$ cat src/rtl/pipe_skid_reg_pkg.sv
// Shared types for the skid-buffered pipeline register.
package pipe_pkg;

    typedef enum logic [1:0] {
        PS_EMPTY = 2'd0,
        PS_ONE   = 2'd1,
        PS_TWO   = 2'd2
    } pipe_state_t;

    // The unused encoding 2'd3 is treated as empty so a corrupted state drains cleanly.
    function automatic pipe_state_t decode_state(input logic [1:0] raw);
        pipe_state_t s;
        case (raw)
            2'd1:    s = PS_ONE;
            2'd2:    s = PS_TWO;
            default: s = PS_EMPTY;
        endcase
        return s;
    endfunction

endpackage

$ cat src/rtl/pipe_skid_reg_if.sv
// Upstream/downstream valid-ready channel of the pipeline register.
interface pipe_skid_reg_if #(
    parameter int WIDTH = 64
);
    logic             in_valid;
    logic             in_ready;
    logic [WIDTH-1:0] in_data;
    logic             out_valid;
    logic             out_ready;
    logic [WIDTH-1:0] out_data;
    logic [1:0]       occupancy;

    modport slave (
        input  in_valid, in_data, out_ready,
        output in_ready, out_valid, out_data, occupancy
    );

    modport master (
        output in_valid, in_data, out_ready,
        input  in_ready, out_valid, out_data, occupancy
    );
endinterface

$ cat src/rtl/pipe_skid_reg_en_reg.sv
// Enabled register with asynchronous active-low reset; holds its value unless en_i is set.
module en_reg #(
    parameter int               WIDTH       = 64,
    parameter logic [WIDTH-1:0] RESET_VALUE = '0
) (
    input  logic             clk,
    input  logic             rst_n,
    input  logic             en_i,
    input  logic [WIDTH-1:0] d_i,
    output logic [WIDTH-1:0] q_o
);
    logic [WIDTH-1:0] data_q;
    logic [WIDTH-1:0] data_d;

    assign data_d = en_i ? d_i : data_q;

    always_ff @(posedge clk or negedge rst_n) begin
        if (!rst_n) data_q <= RESET_VALUE;
        else        data_q <= data_d;
    end

    assign q_o = data_q;
endmodule

$ cat src/rtl/pipe_skid_reg.sv
// Pipeline register with valid/ready handshake, 2-entry skid buffer and synchronous flush.
// in_ready is registered, so there is no combinational path from out_ready back upstream.
module pipe_skid_reg
    import pipe_pkg::*;
#(
    parameter int               WIDTH       = 64,
    parameter logic [WIDTH-1:0] RESET_VALUE = '0
) (
    input  logic            clk,
    input  logic            reset,
    input  logic            flush,
    pipe_skid_reg_if.slave  bus
);
    pipe_state_t      state_q, state_d, state_cur;
    logic             in_ready_q, in_ready_d;
    logic             accept, consume;
    logic             main_en, skid_en, main_from_skid;
    logic [WIDTH-1:0] main_q, skid_q, main_d, skid_d;

    assign state_cur = decode_state(state_q);
    assign accept    = bus.in_valid & in_ready_q;
    assign consume   = bus.out_valid & bus.out_ready;

    always_comb begin
        state_d        = state_cur;
        main_en        = 1'b0;
        skid_en        = 1'b0;
        main_from_skid = 1'b0;
        if (flush) begin
            state_d = PS_EMPTY;
            main_en = 1'b1;
            skid_en = 1'b1;
        end else begin
            case (state_cur)
                PS_EMPTY: begin
                    if (accept) begin
                        main_en = 1'b1;
                        state_d = PS_ONE;
                    end
                end
                PS_ONE: begin
                    if (accept && consume) begin
                        main_en = 1'b1;
                    end else if (accept) begin
                        skid_en = 1'b1;
                        state_d = PS_TWO;
                    end else if (consume) begin
                        state_d = PS_EMPTY;
                    end
                end
                PS_TWO: begin
                    if (consume) begin
                        main_en        = 1'b1;
                        main_from_skid = 1'b1;
                        state_d        = PS_ONE;
                    end
                end
                default: state_d = PS_EMPTY;
            endcase
        end
        in_ready_d = (state_d != PS_TWO);
    end

    always_ff @(posedge clk or negedge reset) begin
        if (!reset) begin
            state_q    <= PS_EMPTY;
            in_ready_q <= 1'b0;
        end else begin
            state_q    <= state_d;
            in_ready_q <= in_ready_d;
        end
    end

    assign main_d = flush ? RESET_VALUE : (main_from_skid ? skid_q : bus.in_data);
    assign skid_d = flush ? RESET_VALUE : bus.in_data;

    en_reg #(.WIDTH(WIDTH), .RESET_VALUE(RESET_VALUE)) u_main (
        .clk   (clk),
        .rst_n (reset),
        .en_i  (main_en),
        .d_i   (main_d),
        .q_o   (main_q)
    );

    en_reg #(.WIDTH(WIDTH), .RESET_VALUE(RESET_VALUE)) u_skid (
        .clk   (clk),
        .rst_n (reset),
        .en_i  (skid_en),
        .d_i   (skid_d),
        .q_o   (skid_q)
    );

    assign bus.in_ready  = in_ready_q;
    assign bus.out_valid = (state_cur != PS_EMPTY);
    assign bus.occupancy = state_cur;
    assign bus.out_data  = main_q;
endmodule
$ cat src/flat_wrapper.sv
// flat-port wrapper written by rule: the top's interface ports become plain ports
module pipe_skid_reg_flat import pipe_pkg::*;
#(
    parameter int               WIDTH       = 64,
    parameter logic [WIDTH-1:0] RESET_VALUE = '0
)
  (clk, reset, flush, bus_in_valid, bus_in_data, bus_out_ready, bus_in_ready, bus_out_valid, bus_out_data, bus_occupancy);
  pipe_skid_reg_if #(.WIDTH(WIDTH)) bus_i ();
  input  logic clk;
  input  logic reset;
  input  logic flush;
  input wire logic [$bits(bus_i.in_valid)-1:0] bus_in_valid;
  input wire logic [$bits(bus_i.in_data)-1:0] bus_in_data;
  input wire logic [$bits(bus_i.out_ready)-1:0] bus_out_ready;
  output wire logic [$bits(bus_i.in_ready)-1:0] bus_in_ready;
  output wire logic [$bits(bus_i.out_valid)-1:0] bus_out_valid;
  output wire logic [$bits(bus_i.out_data)-1:0] bus_out_data;
  output wire logic [$bits(bus_i.occupancy)-1:0] bus_occupancy;
  assign bus_i.in_valid = bus_in_valid;
  assign bus_i.in_data = bus_in_data;
  assign bus_i.out_ready = bus_out_ready;
  assign bus_in_ready = bus_i.in_ready;
  assign bus_out_valid = bus_i.out_valid;
  assign bus_out_data = bus_i.out_data;
  assign bus_occupancy = bus_i.occupancy;
  pipe_skid_reg #(.WIDTH(WIDTH), .RESET_VALUE(RESET_VALUE)) u_core (.clk(clk), .reset(reset), .flush(flush), .bus(bus_i));
endmodule
$ cat config.mk
export PLATFORM = ihp-sg13g2
export DESIGN_NAME = pipe_skid_reg_flat
export DESIGN_NICKNAME = d
export VERILOG_FILES = /design/src/rtl/pipe_skid_reg_pkg.sv /design/src/rtl/pipe_skid_reg_if.sv /design/src/rtl/pipe_skid_reg_en_reg.sv /design/src/rtl/pipe_skid_reg.sv /design/src/flat_wrapper.sv
export SDC_FILE = /design/constraint.sdc
export NUM_CORES = 1
export LEC_CHECK = 0
export ABC_AREA = 1
export ABC_CLOCK_PERIOD_IN_PS = 1700
export CAP_MARGIN = 20
export CORE_MARGIN = 17
export CORE_UTILIZATION = 35
export CTS_CLUSTER_SIZE = 4
export DETAILED_ROUTE_END_ITERATION = 10
export DONT_BUFFER_PORTS = 1
export HOLD_SLACK_MARGIN = 0.08
export PLACE_DENSITY = 0.51
export SETUP_SLACK_MARGIN = 0.02
export SYNTH_ARGS = -nofsm -noshare
export SYNTH_HDL_FRONTEND = slang
export SYNTH_HIERARCHICAL = 1
export SYNTH_SLANG_ARGS = --single-unit
$ cat constraint.sdc
create_clock -name clk -period 1.7 [get_ports clk]
set_clock_uncertainty 0.1 [all_clocks]
set_input_delay 0.17 -clock clk [delete_from_list [all_inputs] [get_ports clk]]
set_output_delay 0.17 -clock clk [all_outputs]
set_load 0.02 [all_outputs]
==> qor.yml, run 1 <==
die:
  rows: 49
  die-area_um2: 50300
  fp.dieW_um: 224
  ios: 137
  taps: 0
  die_h_um: 224
  start_util: 0.361
  core_area_um2: 35100
setup_path:
  required_ns: 1.84
  critPathMaxStageDelay_ns: 0.38
  slowest_stage: "dlygate4sd3_1"
  cp.buffers_inverters: 3
  r2r_end: "u_core/state_q[0]$_DFF_PN0_"
  r2r-start: "u_core/state_q[1]$_DFF_PN0_"
  critPathMaxFanout: 3
  critical_path_arrival_ns: 1.74
  cpLargestDelayFamily: "buffers and inverters"
  rr_worst_depth: 8
  critPathLaunchType: "register"
  end_kind: "register"
  cp_cell_sequence: "inv_2 > nor2_2 > nor2_2 > nand2_1 > nand2_1 > dlygate4sd3_1 > nor2_1 > dlygate4sd3_1"
  reg2reg_slack_ns: 0.10
  worst-setup-path-type: "reg -> reg"
clock_tree:
  h-tree-depth: 5
  clockRootBuffer: "buf_8"
  worstSkewPairLatency_ns: 0.37
  cts_sinks: 131
  cts_tree: "done"
  cts_buffers: 49
  clockBufferDepth: 3
  clk_pin_slew_worst_paths_ns: 0.03
power_and_ir_drop:
  power_density_nw_per_um2: 578
  ir_drop_uv: 9010
  power_leakage_uw: 1.31
yosys:
  synthCells: 845
  synth-main-ff-cell: "dfrbpq_1"
  seq_area_frac_synth: 0.506
  synth.distinct_cells: 19
  syn-cell-area_um2: 12700
  ys_seq_elements: 131
  yosys_warnings: 6
  syn_nets: 914
  post_synth.cell_area_avg_um2: 15.0
drt:
  drtIter0Drc: 169
  drtAntennaViolNets: 0
  wirelength_mm: 25.8
  wl_per_cell_um: 24.4
  via_per_inst: 5.28
  via_count: 5572
  drc: 0
  dr.pass1.iters: 4
timing:
  fin_setup_tns_ns: 0
  final_hold_viol_count: 131
  clock.fmax_ghz: 0.626
  slew_headroom: 0.891
  whs_ns: -0.185
  final.min_clock_period_ns: 1.60
  rsz0062_at_grt: "false"
  drv_fanout: 1
  fin_crit_sh: 0.940
  tightest_slew_ns: 0.272
  setup_viol: 0
  maxSlewViolCount: 0
place:
  dpl.hpwl_mm: 17.6
  placedCellCount: 869
  portBuffers: 0
  globalplace.congestion: 0.484
final_layout:
  fill_cells: 2140
  syn_to_final_growth_pct: 25.3
  final_common_cell: "nand2_1"
  fin_cells: 1055
  num_antenna_cells: 0
  postLayoutCoreUtil: 0.452
  final_cell_mix: "nand2_1 (529), dlygate4sd3_1 (131), dfrbpq_1 (130)"
  layout-drive-gt1-share: 0.121
  final_nets: 1123
global_route:
  gr-total-overflow: 0
  grt_usage: 0.0694
  use_metal2: 0.177
  grt_pass1_wl_mm: 40.4
  grtUsagemetal4: 0
  grt_start_max_net_pins: 132
  top_usage_layer: "Metal2"
  metal3_usage: 0.108
  grt_pass1_vias: 5973
  antenna_found_initial: 0
run_status:
  violations: "hold timing, fanout limit"
  status: "finished, violations left"
job:
  cap_violations: 0
min_path:
  hold_path.class: "in -> async"
[cells by family after synthesis]
logic type,count (synthesis),share of synthesized area
flops,131,0.506
simple gates,658,0.403
buf+inv,54,0.0887
compound gates,1,0.000716
xor+xnor,1,0.00115
[state kept, by name (all words and copies together) (netlist names)]
register and cells:
u_core/u_main/q_o 64, u_core/u_skid/q_o 64, u_core/state_q 2, u_core/bus.in_ready 1
[per-stage QoR]
stage,total power [uW],cell area (um2),worst slack (ns)
after detailed placement,5100,12200,0.155
after global routing,9510,15900,0.0258
after CTS,9240,15800,0.0345
final,9190,15900,0.102
after floorplan,5040,12700,0.429
after global placement,5090,12200,0.226
[routing by layer]
metal   vias up  wire, um
Metal5        -         0
Metal4        0       320
Metal3       51     11000
Metal2     2457     14400
Metal1     3064         -
[report_power, final]
| group | switching, uW | internal, uW |
|---|---|---|
| registers | 189 | 4480 |
| logic | 244 | 324 |
| clock network | 1150 | 2790 |
| total | 1590 | 7600 |
[area by class of cell]
cell class                 count  area, um2  area share
multi-input combinational    660       5140       0.324
inverter                       7       50.8     0.00320
clock buffer                  49       1500      0.0947
timing repair buffer         205       2750       0.173
clock inverter                 3       16.3     0.00103
sequential                   131       6420       0.404
[worst max-delay path by stage]
stage / start / end / cells past startpoint
floorplan: u_core/state_q[0]$_DFF_PN0_ / u_core/u_main/q_o[62]$_DFFE_PN0P_ / 8
global placement: u_core/state_q[1]$_DFF_PN0_ / u_core/u_main/q_o[37]$_DFFE_PN0P_ / 10
detailed placement: u_core/state_q[1]$_DFF_PN0_ / u_core/u_main/q_o[41]$_DFFE_PN0P_ / 10
CTS: u_core/state_q[1]$_DFF_PN0_ / u_core/u_main/q_o[17]$_DFFE_PN0P_ / 10
global route: u_core/state_q[1]$_DFF_PN0_ / u_core/state_q[0]$_DFF_PN0_ / 8
finish: u_core/state_q[1]$_DFF_PN0_ / u_core/state_q[0]$_DFF_PN0_ / 8
[worst register-to-register path, stage delays in order, from the launching register on]
cell	delay (ns)
dfrbpq_2	0.19
inv_2	0.04
nor2_2	0.15
nor2_2	0.08
nand2_1	0.04
nand2_1	0.05
dlygate4sd3_1	0.38
nor2_1	0.06
dlygate4sd3_1	0.37
[timing repair]
item / 4_1_cts / 5_1_grt
endpoints found under the hold margin: 262 / 128
resized for setup: 0 / 3
setup buffers: 0 / 3
endpoints found under the setup margin: 0 / 4
hold buffers: 130 / 2
[cell usage after synthesis, types with 2 or more instances]
master      n  share of area
buf_1       6         0.0034
nor2_2      2         0.0017
nor2_1      2         0.0011
nor2b_1    65          0.047
buf_16      8          0.029
buf_2       7         0.0050
inv_1       4         0.0017
nand2_2    56          0.048
inv_4       2         0.0017
nand2_1   530           0.30
buf_8      25          0.047
dfrbpq_1  131           0.51
No activity file was read; power rests on OpenSTA's default activity.
==> run 2, diff against run 1 <==
--- a/config.mk
+++ b/config.mk
@@ -5,7 +5,6 @@
 export SDC_FILE = /design/constraint.sdc
 export NUM_CORES = 1
 export LEC_CHECK = 0
-export ABC_AREA = 1
 export ABC_CLOCK_PERIOD_IN_PS = 1700
 export CAP_MARGIN = 20
 export CORE_MARGIN = 17
==> run 2 against run 1 <==
  * Register-to-register slack gained 0.05 ns
  * Highest routed layer unchanged
  * Clock power about the same
  * Area after synthesis shrank 2.3%
  * Largest power group unchanged
  * Total power is 2.0% higher
  * Critical endpoint is now u_core/u_main/q_o[25]$_DFFE_PN0P_
  * Count of clock-buffer cells in the layout stayed put
  * Sequential share of layout area rose by 1.3 points
  * The run still ends with hold timing, fanout limit unresolved
  * Via count down 13%
==> qor.yml, run 2 <==
run_status:
  status: "finished, violations left"
  violations: "hold timing, fanout limit"
place:
  globalplace.congestion: 0.509  # +5.1%
  portBuffers: 0  # unchanged
  preCtsSetupSlack_ns: 0.251  # +0.0963 ns
  dpl.hpwl_mm: 15.2  # -14%
timing:
  final.min_clock_period_ns: 1.55  # -0.0522 ns
  maxSlewViolCount: 0  # unchanged
  drv_fanout: 3  # +2
  fin_ws_ns: 0.154  # +0.0522 ns
  tightest_slew_ns: 0.265  # -0.00767 ns
  slew_headroom: 0.894  # +0.00306
  clock.fmax_ghz: 0.647  # +3.4%
  fin_crit_sh: 0.910  # -0.0307
  final_hold_viol_count: 131  # unchanged
  whs_ns: -0.184  # +0.000877 ns
  setup_viol: 0  # unchanged
  rsz0062_at_grt: "false"
  fin_setup_tns_ns: 0  # unchanged
drt:
  via_per_inst: 6.29  # +19%
  wl_per_cell_um: 31.6  # +29%
  highest_layer: "Metal4"
  metal2Wirelength_mm: 12.5  # -13%
  drtIter0Drc: 218  # +29%
  drtAntennaViolNets: 0  # unchanged
  via_count: 4850  # -13%
  wl_metal3_mm: 11.6  # +4.9%
  dr.pass1.iters: 4  # unchanged
  wirelength_mm: 24.3  # -5.5%
  drc: 0  # unchanged
  dr_wl_metal4_um: 258  # -19%
yosys:
  muxShareOfSynthArea: 0.189  # +0.189
  syn-cell-area_um2: 12400  # -2.3%
  synth-main-ff-cell: "dfrbpq_1"
  synthCells: 587  # -31%
  yosysMostFrequentCell: "dfrbpq_1"
  syn_nets: 656  # -28%
  synthXorXnorAreaFrac: 0.00117  # +0.0000272
  post_synth.cell_area_avg_um2: 21.1  # +41%
  ys_seq_elements: 131  # unchanged
  yosys_warnings: 6  # unchanged
  seq_area_frac_synth: 0.518  # +0.0120
  synthTopCellsByArea: "dfrbpq_1 (52%), mux2_1 (18%), buf_16 (6.2%)"
  synthTopCellsByCount: "dfrbpq_1 (131), mux2_1 (120)"
  synth-compound-area-share: 0.0494  # +0.0487
  synth_comb_area_leader: "multiplexers"
  synth_simple_gate_area_share: 0.144  # -0.259
  synth.distinct_cells: 24  # +5
  yosysTopAreaCellShare: 0.518  # +0.0120
  yosys.area.top_type: "dfrbpq_1"
global_route:
  grt_usage: 0.0638  # -0.00550
  grt_pass1_wl_mm: 36.4  # -9.8%
  grt_pass1_vias: 5179  # -13%
  gr-total-overflow: 0  # unchanged
  grt_start_max_net_pins: 136  # +3.0%
  antenna_found_initial: 0  # unchanged
setup_path:
  slowest_stage: "dlygate4sd3_1"
  critPathMaxFanout: 8  # +5
  r2r_end: "u_core/u_main/q_o[25]$_DFFE_PN0P_"
  required_ns: 1.85  # about the same
  r2r-start: "u_core/state_q[1]$_DFF_PN0_"
  rr_worst_depth: 8  # unchanged
  startpoint: "u_core/state_q[1]$_DFF_PN0_"
  crit_end: "u_core/u_main/q_o[25]$_DFFE_PN0P_"
  critical_path_arrival_ns: 1.69  # -0.05 ns
  critPathLaunchType: "register"
  reg2reg_slack_ns: 0.15  # +0.05 ns
  end_kind: "register"
  cp_cell_sequence: "nor2b_2 > buf_2 > buf_8 > buf_1 > nand3_1 > a21oi_1 > dlygate4sd3_1 > mux2_1"
  critPathMaxStageDelay_ns: 0.39  # about the same
  worst-setup-path-type: "reg -> reg"
final_layout:
  final_nets: 839  # -25%
  final_cell_mix: "dlygate4sd3_1 (132), dfrbpq_1 (131), mux2_1 (120)"
  final_common_cell: "dlygate4sd3_1"
  syn_to_final_growth_pct: 24.2
  num_antenna_cells: 0  # unchanged
  layout-drive-gt1-share: 0.0999  # -0.0215
clock_tree:
  worstSkewPairLatency_ns: 0.37  # about the same
  clockBufferDepth: 3  # unchanged
  clk_pin_slew_worst_paths_ns: 0.03  # about the same
  clockRootBuffer: "buf_8"
  cts_sinks: 131  # unchanged
  cts_tree: "done"
  cts_buffers: 49  # unchanged
  h-tree-depth: 5  # unchanged
die:
  rows: 49  # unchanged
  taps: 0  # unchanged
  ios: 137  # unchanged
  start_util: 0.356  # -0.00476
  fp.dieW_um: 222  # -0.99%
  core_area_um2: 34800  # -1.0%
  die-area_um2: 49300  # -2.0%
  die_h_um: 222  # -0.99%
power_and_ir_drop:
  power_leakage_uw: 1.35  # +2.4%
  p_seq_frac: 0.505  # -0.003
  ir_drop_uv: 6940  # -23%
  power.switching_uw: 1580  # -0.54%
  power_frac_clock: 0.420  # -0.010
  switching_share: 0.169  # -0.00423
  internal_power_uw: 7790  # +2.5%
  pwr-share-comb: 0.075  # +0.013
  power_density_nw_per_um2: 609  # +5.3%
job:
  cap_violations: 0  # unchanged
min_path:
  hold_path.class: "in -> async"
run 2: cell count changes after synthesis, sizes merged, moves of 4 or more:
cell / before / now
a21oi: 0 / 65
mux2: 0 / 128
buf: 47 / 52
nand3: 1 / 65
nand2: 586 / 65
inv: 7 / 1
nor2: 4 / 0
run 2: power by group through the flow:
stage                     sequential, uW  combinational, uW  clock (uW)
after floorplan                     4710                536           0
after global placement              4760                455           0
after detailed placement            4760                466           0
after CTS                           4740                657        3990
after global routing                4760                758        4150
final                               4730                704        3930
run 2: cell families (layout without fill, tap and decap cells):
family,after synthesis,count (layout)
AO/OA/AOI/OAI,67,67
multiplexers,128,128
flip-flops,131,131
buffers and inverters,53,237
AND/OR/NAND/NOR,207,207
XOR/XNOR,1,1
run 2: worst min-delay path by stage:
stage	to	slack, ns	start	cells past startpoint
5_1_grt	u_core/u_main/q_o[40]$_DFFE_PN0P_	-0.19	reset	0
6_report	u_core/u_main/q_o[40]$_DFFE_PN0P_	-0.18	reset	0
4_1_cts	u_core/u_main/q_o[40]$_DFFE_PN0P_	-0.16	reset	0
2_1_floorplan	u_core/bus.in_ready$_DFF_PN0_	0.17	reset	0
3_3_place_gp	u_core/u_skid/q_o[59]$_DFFE_PN0P_	0.21	u_core/u_skid/q_o[59]$_DFFE_PN0P_	1
3_5_place_dp	u_core/u_skid/q_o[60]$_DFFE_PN0P_	0.21	u_core/u_skid/q_o[60]$_DFFE_PN0P_	1
run 2: routing by layer:
metal | GRT usage | vias up
Metal5 | 0 | -
Metal4 | 0.0000889 | 0
Metal3 | 0.109 | 62
Metal2 | 0.150 | 2300
Metal1 | - | 2488
run 2: area by class of cell:
type / count / area (um2)
clock inverters: 3 / 16.3
repair buffers: 184 / 2690
clock buffers: 49 / 1500
inverters: 1 / 5.44
flip-flops and latches: 131 / 6420
multi-input cells: 403 / 4740
fillers: 2028 / 19400
run 2: worst max-delay path: cells and delay by family, from the launching register on:
| kind | cells | cell delay, ns |
|---|---|---|
| mux | 1 | 0.09 |
| flops | 1 | 0.21 |
| buf+inv | 4 | 0.72 |
| compound gates | 1 | 0.09 |
| simple gates | 2 | 0.22 |
run 2: repair_timing:
action,4_1_cts,5_1_grt
setup endpoints to repair,0,2
setup buffers,0,0
hold buffers,129,5
hold endpoints to repair,262,188
resized for setup,0,3
run 2: stage by stage:
stage | cells | hold WS (ns) | utilization | cell area (um2) | power [uW]
floorplan | 587 | 0.167 | - | 12400 | 5250
global placement | 585 | 0.209 | 0.333 | 11600 | 5220
detailed placement | 585 | 0.210 | 0.333 | 11600 | 5230
CTS | 766 | -0.161 | 0.438 | 15200 | 9390
global route | 771 | -0.192 | 0.442 | 15400 | 9660
finish | 771 | -0.184 | 0.442 | 15400 | 9370
==> run 3, diff against run 2 <==
--- a/config.mk
+++ b/config.mk
@@ -5,7 +5,7 @@
 export SDC_FILE = /design/constraint.sdc
 export NUM_CORES = 1
 export LEC_CHECK = 0
-export ABC_CLOCK_PERIOD_IN_PS = 1700
+export ABC_CLOCK_PERIOD_IN_PS = 1800
 export CAP_MARGIN = 20
 export CORE_MARGIN = 17
 export CORE_UTILIZATION = 35
==> constraint.sdc (replaced) <==
create_clock -name clk -period 1.8 [get_ports clk]
set_clock_uncertainty 0.1 [all_clocks]
set_input_delay 0.18 -clock clk [delete_from_list [all_inputs] [get_ports clk]]
set_output_delay 0.18 -clock clk [all_outputs]
set_load 0.02 [all_outputs]
==> run 3 against run 2 <==
  * The flow finishes with violations (fanout limit)
  * Register-to-register slack hardly changed
  * Combinational power is 2% higher
  * Core utilization is 0.28 points higher
  * Critical path type is now in -> async
==> qor.yml, run 3 (synthesized netlist as in run 2, its figures left out) <==
timing:
  tightest_slew_ns: 0.718  # +0.453 ns
  fin_crit_sh: 0.997
  clock.fmax_ghz: 0.557
  rsz0062_at_grt: "false"
  drv_fanout: 7  # +4
  slew_headroom: 0.714  # -0.181
  maxSlewViolCount: 0  # unchanged
  final.min_clock_period_ns: 1.79
  final_hold_viol_count: 0  # -100%
  fin_setup_tns_ns: 0  # unchanged
  setup_viol: 0  # unchanged
global_route:
  grt_pass1_vias: 5305  # +2.4%
  gr-total-overflow: 0  # unchanged
  grt_start_max_net_pins: 136  # unchanged
  grt_usage: 0.0676  # +0.00374
  antenna_found_initial: 0  # unchanged
  grt_pass1_wl_mm: 38.6  # +5.8%
setup_path:
  critPathMaxFanout: 51  # +43
  worst-setup-path-type: "in -> async"
  critical_path_arrival_ns: 1.75  # +0.06 ns
  cp_cell_sequence: "dlygate4sd3_1 > buf_16 > buf_16 > dlygate4sd3_1"
  required_ns: 1.76  # -0.09 ns
  end_kind: "asynchronous set/reset pin"
  critPathLaunchType: "input port"
  slowest_stage: "dlygate4sd3_1"
  critPathMaxStageDelay_ns: 0.88  # +0.49 ns
power_and_ir_drop:
  power_leakage_uw: 1.35  # +0.20%
  switching_share: 0.174  # +0.00496
  finalPower_uw: 8910  # -4.9%
  pwr-share-comb: 0.080  # +0.005
  p_seq_frac: 0.502  # -0.003
  power_frac_clock: 0.418  # -0.002
  ir_drop_uv: 4040  # -42%
  power.switching_uw: 1550  # -2.1%
  internal_power_uw: 7360  # -5.5%
  power_density_nw_per_um2: 576  # -5.5%
job:
  cap_violations: 0  # unchanged
clock_tree:
  worstSkewPairLatency_ns: 0.36  # about the same
  h-tree-depth: 5  # unchanged
  clockBufferDepth: 3  # unchanged
  postCtsResizedCells: 0  # unchanged
  cts_sinks: 131  # unchanged
  cts_tree: "done"
  cts_buffers: 49  # unchanged
  clockRootBuffer: "buf_8"
  clk_pin_slew_worst_paths_ns: 0.02  # about the same
die:
  rows: 49  # unchanged
  taps: 0  # unchanged
  core_area_um2: 34800  # unchanged
  die_h_um: 222  # unchanged
  ios: 137  # unchanged
  fp.dieW_um: 222  # unchanged
  die-area_um2: 49300  # unchanged
  start_util: 0.356  # unchanged
place:
  dpl.hpwl_mm: 15.6  # +3.1%
  portBuffers: 0  # unchanged
  globalplace.congestion: 0.506  # -0.63%
drt:
  wirelength_mm: 25.9  # +6.4%
  via_per_inst: 6.40  # +1.8%
  drc: 0  # unchanged
  drtIter0Drc: 210  # -3.7%
  dr.pass1.iters: 4  # unchanged
  wl_per_cell_um: 33.5  # +6.0%
  drtAntennaViolNets: 0  # unchanged
  via_count: 4956  # +2.2%
final_layout:
  final_cell_mix: "dlygate4sd3_1 (136), dfrbpq_1 (131), mux2_1 (120)"
  final_nets: 842  # +0.36%
  final_common_cell: "dlygate4sd3_1"
  num_antenna_cells: 0  # unchanged
  layout-drive-gt1-share: 0.0969  # -0.00297
  fill_cells: 1978  # -2.5%
  syn_to_final_growth_pct: 25.0
run_status:
  violations: "fanout limit"
  status: "finished, violations left"
min_path:
  hold_path.class: "in -> reg"
run 3: layout make-up:
cell class | count | area, um2 | share of cell area
multi-input combinational | 403 | 4740 | 0.307
sequential | 131 | 6420 | 0.415
inverter | 1 | 5.44 | 0.000352
timing repair buffer | 187 | 2790 | 0.180
clock buffer | 49 | 1500 | 0.0972
clock inverter | 3 | 16.3 | 0.00106
run 3: worst paths after layout:
kind | cells after the start | end | start | slack (ns)
min reg2reg | 1 | u_core/u_skid/q_o[45]$_DFFE_PN0P_ | u_core/u_skid/q_o[45]$_DFFE_PN0P_ | 0.21
max in group clk | 7 | u_core/u_main/q_o[8]$_DFFE_PN0P_ | u_core/state_q[1]$_DFF_PN0_ | 0.16
min in group asynchronous | 2 | u_core/u_skid/q_o[50]$_DFFE_PN0P_ | reset | 0.41
max reg2reg | 7 | u_core/u_main/q_o[8]$_DFFE_PN0P_ | u_core/state_q[1]$_DFF_PN0_ | 0.16
max | 4 | u_core/u_main/q_o[48]$_DFFE_PN0P_ | reset | 0.006
min | 2 | u_core/bus.in_ready$_DFF_PN0_ | bus_out_ready | 0.03
run 3: critical path: cells and delay by family:
| family | cells | cell delay [ns] |
|---|---|---|
| buffers and inverters | 4 | 1.55 |
run 3: per-layer routing:
layer | GRT usage | routed length (um) | vias up
Metal5 | 0 | 0 | -
Metal4 | 0.000711 | 371 | 0
Metal3 | 0.115 | 12100 | 55
Metal2 | 0.160 | 13400 | 2396
Metal1 | - | - | 2505
run 3: what timing repair did:
action,4_1_cts,5_1_grt
setup endpoints to repair,0,1
setup buffers,0,1
hold buffers,128,12
hold endpoints to repair,262,147
run 3: stage by stage:
stage	std cells	setup slack (ns)	util	hold slack (ns)	cell area, um2
floorplan	587	0.572	-	0.177	12400
global placement	581	0.347	0.332	0.208	11500
detailed placement	581	0.281	0.332	0.210	11500
CTS	761	0.107	0.436	-0.155	15200
global route	774	0.0300	0.445	0.0901	15500
finish	774	0.00587	0.445	0.0263	15500
run 3: power by group through the flow:
stage,clock (uW),sequential [uW],combinational [uW]
final,3720,4470,715
after global routing,3930,4500,773
after CTS,3780,4480,616
after detailed placement,0,4500,441
after global placement,0,4500,430
after floorplan,0,4450,506
